`config.mk`:
```
export PLATFORM = asap7
export DESIGN_NAME = sd_cmd_tx_flat
export DESIGN_NICKNAME = d
export VERILOG_FILES = /design/src/rtl/sd_cmd_tx_pkg.sv /design/src/rtl/sd_cmd_tx_if.sv /design/src/rtl/sd_cmd_tx_crc7.sv /design/src/rtl/sd_cmd_tx.sv /design/src/flat_wrapper.sv
export SDC_FILE = /design/constraint.sdc
export NUM_CORES = 1
export LEC_CHECK = 0
export ABC_AREA = 1
export CAP_MARGIN = 15
export CORE_ASPECT_RATIO = 0.7
export CORE_MARGIN = 1
export CORE_UTILIZATION = 50
export CORNER = BC
export DETAILED_ROUTE_END_ITERATION = 10
export DONT_BUFFER_PORTS = 1
export PLACE_DENSITY = 0.68
export REMOVE_ABC_BUFFERS = 1
export SYNTH_ARGS = -nofsm -noshare
export SYNTH_HDL_FRONTEND = slang
export SYNTH_SLANG_ARGS = --single-unit
export TNS_END_PERCENT = 10
```
`constraint.sdc`:
```
# times in ps, capacitances in fF
create_clock -name clk -period 280 [get_ports clk]
set_clock_uncertainty 20 [all_clocks]
set_input_delay 28 -clock clk [delete_from_list [all_inputs] [get_ports clk]]
set_output_delay 28 -clock clk [all_outputs]
set_load 5 [all_outputs]
```
`src/rtl/sd_cmd_tx_pkg.sv`:
```
// sd_pkg: shared definitions for the SPI-mode SD command path.
//   tx_state_t  - command transmitter state encoding
//   FRAME_BITS  - bits in one command frame (start .. end bit)
//   CRC7_POLY   - x^7+x^3+1 with the x^7 term implied
//   CMDx        - command indices used by the controller
//   crc7_step   - one serial CRC7 update
package sd_pkg;

    typedef enum logic [2:0] {
        ST_IDLE   = 3'd0,
        ST_PRE    = 3'd1,
        ST_FRAME  = 3'd2,
        ST_POST   = 3'd3,
        ST_FINISH = 3'd4
    } tx_state_t;

    localparam int         FRAME_BITS = 48;
    localparam logic [6:0] CRC7_POLY  = 7'h09;

    localparam logic [5:0] CMD0   = 6'd0;
    localparam logic [5:0] CMD8   = 6'd8;
    localparam logic [5:0] CMD17  = 6'd17;
    localparam logic [5:0] CMD55  = 6'd55;
    localparam logic [5:0] CMD58  = 6'd58;
    localparam logic [5:0] ACMD41 = 6'd41;

    function automatic logic [6:0] crc7_step(input logic [6:0] crc, input logic b);
        logic fb;
        fb = crc[6] ^ b;
        return {crc[5:0], 1'b0} ^ (fb ? CRC7_POLY : 7'h00);
    endfunction

endpackage

```
`src/rtl/sd_cmd_tx_if.sv`:
```
// sd_cmd_tx_if: controller <-> command transmitter bundle.
//   start/cmd/arg          - send request from the controller
//   DI                     - serial line towards the card
//   busy/isTXFinish/sentCmd - transmitter status back to the controller
// master = controller side, slave = transmitter side.
interface sd_cmd_tx_if;
    logic        start;
    logic [5:0]  cmd;
    logic [31:0] arg;
    logic        DI;
    logic        busy;
    logic        isTXFinish;
    logic [5:0]  sentCmd;

    modport master (output start, cmd, arg,
                    input  DI, busy, isTXFinish, sentCmd);
    modport slave  (input  start, cmd, arg,
                    output DI, busy, isTXFinish, sentCmd);
endinterface

```
`src/rtl/sd_cmd_tx_crc7.sv`:
```
// sd_crc7: serial CRC7 (x^7+x^3+1), MSB-first.
//   clk, reset  - clock, synchronous active-high reset
//   clr         - synchronous clear, wins over en
//   en, bit_in  - fold bit_in into the CRC this cycle
//   crc         - current remainder
// Feeding bit_in = crc[6] zeroes the feedback, so the same enable shifts
// the remainder out MSB first once the payload is done.
module sd_crc7
    import sd_pkg::*;
(
    input  logic       clk,
    input  logic       reset,
    input  logic       clr,
    input  logic       en,
    input  logic       bit_in,
    output logic [6:0] crc
);

    always_ff @(posedge clk) begin
        if (reset || clr)
            crc <= 7'h00;
        else if (en)
            crc <= crc7_step(crc, bit_in);
    end

endmodule

```
`src/rtl/sd_cmd_tx.sv`:
```
// sd_cmd_tx: SPI-mode SD command transmitter.
// Serialises {0, 1, cmd[5:0], arg[31:0], crc7[6:0], 1} MSB first on DI,
// framed by PRE_ONES idle ones before and POST_ONES idle ones after.
//   clk, reset - clock, synchronous active-high reset
//   bus.start  - send request, only honoured in IDLE
//   bus.cmd/arg - latched on an accepted start
//   bus.DI     - registered serial output, idles high
//   bus.busy   - cycle after accept through the finish cycle
//   bus.isTXFinish - one-cycle pulse on the finish cycle
//   bus.sentCmd - command index of the current/last frame
module sd_cmd_tx
    import sd_pkg::*;
#(
    parameter int PRE_ONES  = 8,
    parameter int POST_ONES = 8
) (
    input  logic           clk,
    input  logic           reset,
    sd_cmd_tx_if.slave     bus
);

    // The shared 6-bit bit counter cannot represent longer pads.
    if (PRE_ONES < 0 || PRE_ONES > 63 || POST_ONES < 0 || POST_ONES > 63) begin : g_bad_param
        $error("sd_cmd_tx: PRE_ONES/POST_ONES must be in 0..63");
    end

    localparam logic [5:0] PRE_LAST  = (PRE_ONES  == 0) ? 6'd0 : 6'(PRE_ONES - 1);
    localparam logic [5:0] POST_LAST = (POST_ONES == 0) ? 6'd0 : 6'(POST_ONES - 1);
    localparam logic [5:0] FRAME_TOP = 6'(FRAME_BITS - 1);

    tx_state_t   state_q, state_d;
    logic [5:0]  cnt_q, cnt_d;     // PRE/POST: ones left - 1; FRAME: index of bit on DI
    logic [38:0] sh_q, sh_d;       // frame bits 46..8; the start bit is implicit
    logic        di_q, di_d;
    logic        busy_q, busy_d;
    logic        fin_q, fin_d;
    logic [5:0]  sent_q, sent_d;
    logic        go_frame;

    logic        crc_clr, crc_en, crc_bit;
    logic [6:0]  crc;

    sd_crc7 u_crc (
        .clk    (clk),
        .reset  (reset),
        .clr    (crc_clr),
        .en     (crc_en),
        .bit_in (crc_bit),
        .crc    (crc)
    );

    always_comb begin
        state_d  = state_q;
        cnt_d    = cnt_q;
        sh_d     = sh_q;
        di_d     = 1'b1;
        busy_d   = busy_q;
        fin_d    = 1'b0;
        sent_d   = sent_q;
        go_frame = 1'b0;
        crc_clr  = 1'b0;
        crc_en   = 1'b0;
        crc_bit  = 1'b0;

        unique case (state_q)
            ST_IDLE: begin
                busy_d = 1'b0;
                if (bus.start) begin
                    sh_d    = {1'b1, bus.cmd, bus.arg};
                    sent_d  = bus.cmd;
                    crc_clr = 1'b1;
                    busy_d  = 1'b1;
                    if (PRE_ONES == 0) begin
                        go_frame = 1'b1;
                    end else begin
                        state_d = ST_PRE;
                        cnt_d   = PRE_LAST;
                    end
                end
            end
            ST_PRE: begin
                if (cnt_q == 6'd0) go_frame = 1'b1;
                else               cnt_d    = cnt_q - 6'd1;
            end
            ST_FRAME: begin
                cnt_d = cnt_q - 6'd1;
                if (cnt_q >= 6'd9) begin
                    // next bit is payload 46..8
                    di_d    = sh_q[38];
                    sh_d    = {sh_q[37:0], 1'b0};
                    crc_en  = 1'b1;
                    crc_bit = sh_q[38];
                end else if (cnt_q >= 6'd2) begin
                    // next bit is CRC 7..1; crc already covers bit 8
                    di_d    = crc[6];
                    crc_en  = 1'b1;
                    crc_bit = crc[6];
                end else if (cnt_q == 6'd0) begin
                    if (POST_ONES == 0) begin
                        state_d = ST_FINISH;
                        fin_d   = 1'b1;
                    end else begin
                        state_d = ST_POST;
                        cnt_d   = POST_LAST;
                    end
                end
                // cnt_q == 1: next bit is the end bit, di_d default 1
            end
            ST_POST: begin
                if (cnt_q == 6'd0) begin
                    state_d = ST_FINISH;
                    fin_d   = 1'b1;
                end else begin
                    cnt_d = cnt_q - 6'd1;
                end
            end
            ST_FINISH: begin
                state_d = ST_IDLE;
                busy_d  = 1'b0;
            end
            default: state_d = ST_IDLE;
        endcase

        // Start bit is always 0 and leaves a cleared CRC at 0, so entering
        // straight from IDLE with crc_clr also set gives the same remainder.
        if (go_frame) begin
            state_d = ST_FRAME;
            cnt_d   = FRAME_TOP;
            di_d    = 1'b0;
            crc_en  = 1'b1;
            crc_bit = 1'b0;
        end
    end

    always_ff @(posedge clk) begin
        if (reset) begin
            state_q <= ST_IDLE;
            cnt_q   <= 6'd0;
            sh_q    <= '0;
            di_q    <= 1'b1;
            busy_q  <= 1'b0;
            fin_q   <= 1'b0;
            sent_q  <= 6'd0;
        end else begin
            state_q <= state_d;
            cnt_q   <= cnt_d;
            sh_q    <= sh_d;
            di_q    <= di_d;
            busy_q  <= busy_d;
            fin_q   <= fin_d;
            sent_q  <= sent_d;
        end
    end

    assign bus.DI         = di_q;
    assign bus.busy       = busy_q;
    assign bus.isTXFinish = fin_q;
    assign bus.sentCmd    = sent_q;

endmodule

```
`src/flat_wrapper.sv`:
```
// flat-port wrapper written by rule: the top's interface ports become plain ports
module sd_cmd_tx_flat import sd_pkg::*;
#(
    parameter int PRE_ONES  = 8,
    parameter int POST_ONES = 8
)
  (clk, reset, bus_start, bus_cmd, bus_arg, bus_DI, bus_busy, bus_isTXFinish, bus_sentCmd);
  sd_cmd_tx_if bus_i ();
  input  logic clk;
  input  logic reset;
  input wire logic [$bits(bus_i.start)-1:0] bus_start;
  input wire logic [$bits(bus_i.cmd)-1:0] bus_cmd;
  input wire logic [$bits(bus_i.arg)-1:0] bus_arg;
  output wire logic [$bits(bus_i.DI)-1:0] bus_DI;
  output wire logic [$bits(bus_i.busy)-1:0] bus_busy;
  output wire logic [$bits(bus_i.isTXFinish)-1:0] bus_isTXFinish;
  output wire logic [$bits(bus_i.sentCmd)-1:0] bus_sentCmd;
  assign bus_i.start = bus_start;
  assign bus_i.cmd = bus_cmd;
  assign bus_i.arg = bus_arg;
  assign bus_DI = bus_i.DI;
  assign bus_busy = bus_i.busy;
  assign bus_isTXFinish = bus_i.isTXFinish;
  assign bus_sentCmd = bus_i.sentCmd;
  sd_cmd_tx #(.PRE_ONES(PRE_ONES), .POST_ONES(POST_ONES)) u_core (.clk(clk), .reset(reset), .bus(bus_i));
endmodule
```
==> metrics.md, run 1 <==
| Metric | Value |
|---|---|
| Die area | roughly 140 sq um |
| Reg2Reg Setup Slack | around 27 ps |
| Max stage delay on crit path | 53 ps |
| Rows | 30 |
| Pins Over Slew Limit | 0 |
| Per-cell routed wire length | roughly 1.6 um |
| Worst hold margin | approximately 1.1 ps |
| 1st-pass router iterations | 4 |
| Die H | between 10 and 15 um |
| CP Launch Type | flop |
| Syn avg cell area | roughly 0.13 sq um |
| Global routing usage on M4 | around 3.6% |
| Placed cells | about 420 |
| N_diodes | 0 |
| Reg2reg path depth | 9 |
| GPL Wtd Cong | 0.512 |
| Final #Nets | about 520 |
| M3 usage | ~16% |
| Clk root buf | BUFx4 |
| Vias in the first global route | 3417 |
| # H-tree levels | 3 |
| Synth Instances | about 380 |
| Vias/cell | roughly 6.5 |
| Worst-margin pin slew | approximately 140 ps |
| Critical Path, Cell by Cell | NAND2x2 -> OAI21x1 -> NAND2x2 -> NAND2x2 -> NAND2x2 -> INVx2 -> BUFx6f -> AO21x1 -> AOI21x1 |
| Most frequent cells in the layout | 113 x BUFx2, 64 x DFFHQNx1, 53 x OA21x2, 53 x AOI21x1, 51 x AO21x1 |
| Achievable frequency | slightly below 4000 MHz |
| P per Cell Area | ~30000 nW/um^2 |
| Seq/Total Area, Yosys | between 30% and 40% |
| Status | completed |
| Post-synthesis cell type count | 25 |
| Initial Utilization | between 50% and 60% |
| TritonCTS clock tree | built |
| Clk sink count | 64 |
| GR Layer Usage M2 | between 15 and 20% |
| Worst slew margin | a little under three fifths |
| Dpl hpwl | 554 um |
| Final Hold Vio Count | 0 |
| Final worst-path cycle share | approximately nine tenths |
| Worst reg2reg endpoint | u_core.sh_q[20] |
| Family with the most delay on the worst path | simple AND/OR/NAND/NOR gates |
| RSZ-0062 raised after global routing | no |
| Reg-to-Reg Start | u_core.cnt_q[0] |
| Max clock buf depth | 2 |
| Yosys synthesis warning count | 1 |
| Most used cell, CP | NAND2x2 |
| CP Class | flop to flop |
| CP endpoint kind | flop |
| Max Cap Viol | 0 |
| Yosys reg bits | 64 |
| Setup crit start | u_core.cnt_q[0] |
| First-pass GRT wire length | around 1500 um |
| Die W | between 10 and 15 um |
| WP depth | 9 |
| Most common library cell in the layout ignoring fill and taps | BUFx2 |
| Syn Std Cell Area | around 50 sq um |
| Filler cells | between 500 and 600 |
| Critical Path RT | just under 300 ps |
| Crit-path slowest cell | DFFHQNx1 |
| Crit Path Max Fanout | 38 |
| WP buf/inv | 2 |
| Fraction of layout cells with a size suffix above 1 | ~44% |
| GRT Max-Usage Layer | M2 |
| Finish-stage setup viols | 0 |
| Postcts setup bufs | 0 |
| Routed via count | approximately 3600 |
| Period minus WS final | between 200 and 300 ps |
| Worst EP arrival | 267 ps |
| Core area | 94.9 sq um |
| Worst-Skew Late Latency | between 40 and 50 ps |
| GRT Residual Overflow | 0 |
| Num ports | 50 |
| PortBufs | 0 |
| Area Overhead vs Synth | 20.9% |
| Post-Layout Cell Count | between 500 and 600 |
| Pleak | between 0.03 and 0.04 uW |
| WL final | just under 900 um |
| Crit path capture | u_core.sh_q[20] |
| Antenna-violating nets left | 0 |
| Hold Path Class | input pin to flop |
| GRT Total Usage | approximately 8% |
| CTS clk-pin slew, worst paths | between 15 and 20 ps |
| Number of buffers created by CTS | 9 |
| Max VDD drop | between 0.006 and 0.007 V |
| Largest net degree at the start of global routing | 49 |
| Iter 0 DRT Violations | between 60 and 70 |
| DRC | 0 |
[how the worst min path moves through the flow]
stage,from,to,slack (ps),cells past startpoint
floorplan,reset,u_core.cnt_q[0],3,1
CTS,bus_arg[22],u_core.sh_q[22],-24,3
global placement,reset,u_core.sh_q[0],12,1
global route,bus_cmd[1],u_core.bus.sentCmd[1],0.004,4
detailed placement,reset,u_core.cnt_q[2],12,1
finish,bus_arg[27],u_core.sh_q[27],1,5
[per-stage QoR]
stage | total power, uW | utilization, % | setup slack [ps] | area [sq um] | TNS [ps]
after floorplan | 1350 | - | -112 | 46.5 | -2979
after global placement | 1400 | 51.4 | 39.5 | 48.8 | 0
after detailed placement | 1400 | 51.4 | 37.1 | 48.8 | 0
after CTS | 1750 | 61.2 | 33.0 | 58.1 | 0
after global routing | 1820 | 61.9 | 18.7 | 58.8 | 0
final | 1760 | 61.9 | 26.6 | 58.8 | 0
[layout make-up]
| type | instances | area, sq um | area share, % |
|---|---|---|---|
| flip-flops and latches | 64 | 18.7 | 31.8 |
| repair buffers | 117 | 8.72 | 14.8 |
| clock inverters | 1 | 0.0729 | 0.124 |
| clock buffers | 15 | 1.69 | 2.88 |
| multi-input cells | 256 | 26.4 | 44.9 |
| inverters | 32 | 1.50 | 2.56 |
| well taps | 60 | 1.75 | 2.98 |
[flip-flops by register name, summed over array words and instances (netlist names)]
signal / cells
u_core.cnt_q: 6
u_core.state_q: 3
u_core.bus.DI: 1
u_core.bus.sentCmd: 6
u_core.bus.busy: 1
u_core.bus.isTXFinish: 1
u_core.sh_q: 39
u_core.u_crc.crc: 7
[power breakdown]
| part | internal (uW) | switching, uW | leakage (uW) | total [uW] |
|---|---|---|---|---|
| clock | 141 | 126 | 0.00135 | 266 |
| combinational | 342 | 469 | 0.0216 | 811 |
| sequential | 591 | 91.8 | 0.0103 | 682 |
[synthesized netlist by cell type]
master	n	area [sq um]
OR2x2	3	0.262
BUFx6f	4	0.583
BUFx3	8	0.700
DFFHQNx1	64	18.7
AND3x1	4	0.350
NAND2x2	9	1.31
NAND3x1	1	0.160
AND5x1	1	0.117
NOR2x2	3	0.437
AO221x1	1	0.146
AO21x1	51	4.46
INVx2	4	0.233
NAND2x1	48	4.20
AND2x4	1	0.146
XNOR2x2	1	0.160
INVx3	1	0.0729
AND2x2	5	0.437
OA21x2	53	5.41
NOR2x1	8	0.700
INVx1	27	1.18
BUFx2	11	0.802
AO22x1	1	0.131
AOI21x1	53	6.18
OAI21x1	9	1.05
AOI211x1	4	0.700
[metal layers]
layer / part of all wire [%] / wire length [um]
M7: 0 / 0
M3: 47 / 418
M2: 41 / 366
M5: 2.8 / 25
M4: 8.4 / 74
M6: 0 / 0
[worst min-delay path, cell delays in order]
cell and delay (ps):
BUFx2 11, NAND2x1 7, BUFx2 12, OA21x2 13
AOI21x1 6
[timing repair]
action / 4_1_cts / 5_1_grt
hold buffers: 103 / 9
hold endpoints to repair: 57 / 4
gates resized for setup: 0 / 0
[logic make-up after synthesis]
kind of cell,Yosys count,share of synthesized area [%]
XOR/XNOR,1,0.330
AND/OR/NAND/NOR,83,16.7
flip-flops,64,38.4
buffers and inverters,55,7.35
AO/OA/AOI/OAI,172,37.2
(Power assumes the default switching activity.)
==> run 2: changes to the inputs <==
SYNTH_HIERARCHICAL = 1   (was unset)
SYNTH_MINIMUM_KEEP_SIZE = 0   (was unset)
==> metrics.md, run 2 <==
| Metric | Value |
|---|---|
| Status | completed |
| Worst EP arrival | between 200 and 300 ps |
| GRT Max-Usage Layer | M2 |
| Num ports | 50 |
| Most frequent cells in the layout | 119 x BUFx2, 64 x DFFHQNx1, 56 x AOI21x1 |
| Vias/cell | 6.37 |
| # H-tree levels | 3 |
| Final worst-path cycle share | 93.6% |
| Largest cells by area after synthesis | DFFHQNx1 37%, AOI21x1 13%, OAI21x1 12%, NOR2x1 7.8%, AO21x1 6.9% |
| Filler cells | a little under 500 |
| Routed via count | roughly 3600 |
| CP endpoint kind | flop |
| Register area | roughly 19 sq um |
| Largest net degree at the start of global routing | 23 |
| Max reg flops | 39 |
| Worst slew margin | between 60% and 70% |
| GRT Residual Overflow | 0 |
| Reg2Reg Setup Slack | 18 ps |
| Core area | between 90 and 100 sq um |
| PortBufs | 0 |
| M3 usage | between 10% and 20% |
| GR Layer Usage M2 | a little under a fifth |
| Post-synth top flop | DFFHQNx1 |
| DRC | 0 |
| Hold buffers post-CTS | between 100 and 150 |
| Top reg by flops | u_core/sh_q |
| TritonCTS clock tree | built |
| Area of the multi-input gates | about 28 sq um |
| Final Core Density | ~64% |
| Fraction of layout cells with a size suffix above 1 | 36.5% |
| Pleak | around 0.034 uW |
| Placed cells | roughly 430 |
| Total power | about 1800 uW |
| Asr flop ratio synth | 0% |
| Pins Over Slew Limit | 0 |
| Hold Path Class | input pin to flop |
| Vias in the first global route | approximately 3400 |
| Max clock buf depth | 2 |
| Worst-margin pin slew | a little under 100 ps |
| Crit Path Max Fanout | 21 |
| Area share of the largest cell type after synthesis | 36.9% |
| Global routing usage on M4 | about 3.6% |
| Yosys synthesis warning count | 34 |
| Worst-Skew Late Latency | around 46 ps |
| Dpl hpwl | 616 um |
| Sw Ratio | slightly above 40% |
| Final Hold Vio Count | 0 |
| Final #Nets | about 540 |
| RSZ-0062 raised after global routing | no |
| Die W | about 14 um |
| Antenna-violating nets left | 0 |
| WL final | 926 um |
| GRT Total Usage | under 10% |
| Synth cell count leaders | 64 x DFFHQNx1, 56 x AOI21x1, 50 x OAI21x1 |
| Number of buffers created by CTS | 9 |
| Cell Int Power | roughly 1100 uW |
| Most common library cell in the layout ignoring fill and taps | BUFx2 |
| Critical Path RT | 297 ps |
| CP Class | flop to flop |
| Initial Utilization | between 50% and 60% |
| Postcts setup bufs | 0 |
| Rows | 30 |
| P per Cell Area | 29100 nW/um^2 |
| Achievable frequency | about 3800 MHz |
| Die area | roughly 150 sq um |
| 1st-pass router iterations | 4 |
| Clk pwr share | between 10% and 20% |
| Yosys reg bits | 64 |
| Clk sink count | between 60 and 70 |
| Syn avg cell area | 0.131 sq um |
| Post-synth top area cell | DFFHQNx1 |
| Psw | 737 uW |
| Post-synthesis cell type count | 28 |
| Die H | around 10 um |
| Post-Layout Cell Count | 567 |
| Seq/Total Area, Yosys | about 37% |
| Count leader, synth | DFFHQNx1 |
| Max Cap Viol | 0 |
| Post-placement cell area | approximately 52 sq um |
| N_diodes | 0 |
| Max VDD drop | around 0.0057 V |
| Logic pwr share | between 40 and 50% |
| Place WS | around 27 ps |
| Syn Std Cell Area | slightly above 50 sq um |
| Final worst slack | around 18 ps |
| Synth Instances | 385 |
| Sequential power share | around two fifths |
| Iter 0 DRT Violations | 54 |
| Area Overhead vs Synth | 23.5% |
| GPL Wtd Cong | around 0.53 |
| Largest regs | u_core/sh_q (39), u_core/u_crc/crc (7) |
| CP Launch Type | flop |
| Clk root buf | BUFx4 |
| First-pass GRT wire length | 1530 um |
| Post-CTS sizing | 0 |
| Period minus WS final | approximately 260 ps |
| Final instance area | around 62 sq um |
| Per-cell routed wire length | 1.63 um |
| CTS clk-pin slew, worst paths | 16 ps |
| Finish-stage setup viols | 0 |
[run 2: cell types whose count changed after synthesis, sizes merged, moves of 5 or more]
cell	delta
NOR2	+36
OAI21	+41
OA211	+5
AND2	-5
AO21	-11
NAND3	+6
NAND2	-29
OA21	-38
[run 2: path summary, 6_finish.rpt]
check	cells after the start	endpoint	start
worst max-delay path	8	u_core/sh_q[30]	u_core/state_q[2]
worst min-delay path	5	u_core/sh_q[20]	bus_arg[20]
worst max register to register	8	u_core/sh_q[30]	u_core/state_q[2]
worst min register to register	1	u_core/sh_q[37]	u_core/sh_q[37]
[run 2: final cells by class]
type	instances	area share, %
Multi-Input combinational cell	263	45.4
Sequential cell	64	29.9
Timing Repair Buffer	130	16.0
Clock buffer	14	3.15
Tap cell	60	2.80
Inverter	34	2.50
Clock inverter	2	0.280
[run 2: logic make-up after synthesis]
group	after synthesis	share of synthesized area [%]
AOI/OAI and AO/OA	169	36.5
and+or+nand+nor	90	17.7
DFF	64	36.9
buffers and inverters	58	7.56
xor gates and xnor gates	4	1.27
[run 2: power by group through the flow]
stage | clock [uW] | combinational [uW] | sequential, uW
6_report | 319 | 804 | 692
4_1_cts | 323 | 793 | 692
3_5_place_dp | 0 | 712 | 706
3_3_place_gp | 0 | 703 | 704
5_1_grt | 332 | 841 | 700
2_1_floorplan | 0 | 637 | 602
[run 2: metrics by stage]
step	hold slack, ps	setup TNS [ps]
after floorplan	2.73	-5580
after global placement	4.34	0
after detailed placement	4.49	0
after CTS	-22.9	0
after global routing	0.239	0
final	1.90	0
[run 2: critical path, cell delays in order, from the launching register on]
cell,delay [ps]
DFFHQNx1,57
NAND2x2,16
NOR2x2,22
AOI21x1,18
NAND3x2,41
BUFx6f,32
OAI21x1,10
BUFx2,19
AOI21x1,8
[run 2: layer usage]
layer  vias up  routed length, um
M7           -                  0
M6           0                  0
M5           0                 37
M4          39                 77
M3         123                429
M2        1926                381
M1        1522                  -
==> run 3: changes to the inputs <==
PLACE_DENSITY = 0.7   (was 0.68)
clock period = 230 ps   (was 280 ps; I/O delays follow)
==> metrics.md, run 3 (synthesized netlist as in run 2, its figures left out) <==
| Metric | Value |
|---|---|
| Initial Utilization | between 50% and 60% |
| Most frequent cells in the layout | 132 x BUFx2, 62 x DFFHQNx1, 56 x AOI21x1 |
| Rows | 30 |
| Largest regs | u_core/sh_q (39), u_core/u_crc/crc (7) |
| Max stage delay on crit path | slightly below 50 ps |
| Most common library cell in the layout ignoring fill and taps | BUFx2 |
| Final #Nets | around 580 |
| Critical Path, Cell by Cell | INVx4 -> NAND3x2 -> BUFx24 -> NOR2x2 -> AO21x1 -> BUFx2 -> OAI21x1 -> AOI21x1 -> BUFx2 |
| Crit Path Max Fanout | 37 |
| Dpl hpwl | around 620 um |
| Area of the multi-input gates | 28.4 sq um |
| Filler cells | slightly below 500 |
| DR WL M3 | between 400 and 500 um |
| Worst-margin pin slew | 83.4 ps |
| RSZ-0062 raised after global routing | no |
| Largest net degree at the start of global routing | 38 |
| Status | finished with violations |
| M2 Routed Length | 392 um |
| Final instance area | between 60 and 70 sq um |
| Final Core Density | 68.5% |
| Period minus WS final | roughly 220 ps |
| GPL Wtd Cong | around 0.55 |
| GRT Total Usage | 8.25% |
| # H-tree levels | 3 |
| Worst slew margin | 73.9% |
| Core area | 97.1 sq um |
| TritonCTS clock tree | built |
| Placed cells | roughly 450 |
| Max clock buf depth | 2 |
| Family with the most delay on the worst path | buffers and inverters |
| Worst-Skew Late Latency | approximately 48 ps |
| WP buf/inv | 4 |
| 1st-pass router iterations | 3 |
| PortBufs | 0 |
| Max VDD drop | between 0.009 and 0.01 V |
| Pins Over Slew Limit | 0 |
| Crit-path slowest cell | DFFHQNx2 |
| Area Overhead vs Synth | 31.6% |
| Max Cap Viol | 0 |
| Iter 0 DRT Violations | 79 |
| CP Class | flop to flop |
| Final Hold Vio Count | 1 |
| Pleak | 0.0391 uW |
| Achievable frequency | 4460 MHz |
| Clk sink count | 64 |
| Die W | between 10 and 15 um |
| M4 wire length | between 70 and 80 um |
| Vias/cell | 6.22 |
| Clk root buf | BUFx4 |
| Failing checks | hold timing |
| Die area | 146 sq um |
| DRC | 0 |
| Post-Layout Cell Count | approximately 610 |
| WL final | about 950 um |
| Fraction of layout cells with a size suffix above 1 | 41.5% |
| GRT Residual Overflow | 0 |
| Register area | 18.7 sq um |
| CTS clk-pin slew, worst paths | ~18 ps |
| HP Start | reset |
| Highest metal used | M5 |
| Worst hold margin | -0.0532 ps |
| Finish-stage setup viols | 0 |
| Die H | between 10 and 15 um |
| Reg-to-Reg Start | u_core/state_q[1] |
| Post-placement cell area | 53.6 sq um |
| Vias in the first global route | 3587 |
| Top reg by flops | u_core/sh_q |
| N_diodes | 0 |
| Setup crit start | u_core/state_q[1] |
| P per Cell Area | 36200 nW/um^2 |
| Per-cell routed wire length | ~1.6 um |
| First-pass GRT wire length | ~1600 um |
| Worst EP arrival | around 250 ps |
| Num ports | 50 |
| Routed via count | 3765 |
| Antenna-violating nets left | 0 |
| CP endpoint kind | flop |
| Hold Path Class | input pin to flop |
| Number of buffers created by CTS | 9 |
| Max reg flops | 39 |
| CP Launch Type | flop |
| Most used cell, CP | BUFx2 |
| Critical Path RT | around 250 ps |
| Final worst-path cycle share | between 90% and 100% |
## run 3: power breakdown
part	internal, uW	switching (uW)	leakage (uW)
sequential	698	137	0.0104
combinational	476	622	0.0263
clock	303	173	0.00246
## run 3: worst paths after layout
check / cells past startpoint / end / slack [ps]
worst max-delay path: 9 / u_core/sh_q[28] / 6
worst min-delay path: 4 / u_core/cnt_q[0] / -0.05
worst max register to register: 9 / u_core/sh_q[28] / 6
worst min register to register: 1 / u_core/sh_q[9] / 17
## run 3: worst min-delay path: cells and delay by family
family / cells / cell delay [ps]
buffers and inverters: 3 / 49
AO/OA/AOI/OAI: 1 / 8
## run 3: repair_timing
item	CTS	global route
hold buffers	102	30
setup buffers	0	5
setup endpoints to repair	0	21
endpoints found under the hold margin	64	15
resized for setup	0	5
## run 3: layout make-up
cell class	instances	area share [%]
Timing Repair Buffer	168	20.2
Clock buffer	14	3.75
Tap cell	60	2.63
Inverter	34	2.37
Sequential cell	64	28.1
Clock inverter	2	0.329
Multi-Input combinational cell	263	42.6
## run 3: routing by layer
layer | track usage, % | up-vias
M1 | - | 1598
M2 | 18.7 | 1999
M3 | 15.5 | 129
M4 | 3.52 | 39
M5 | 2.72 | 0
M6 | 0 | 0
M7 | 0 | -
## run 3: metrics by stage
stage	total power [uW]	setup WS (ps)	TNS, ps
finish	2410	5.63	0
CTS	2380	0.420	0
global route	2490	0.0134	0
detailed placement	1810	9.15	0
floorplan	1440	-192	-8189
global placement	1800	12.3	0
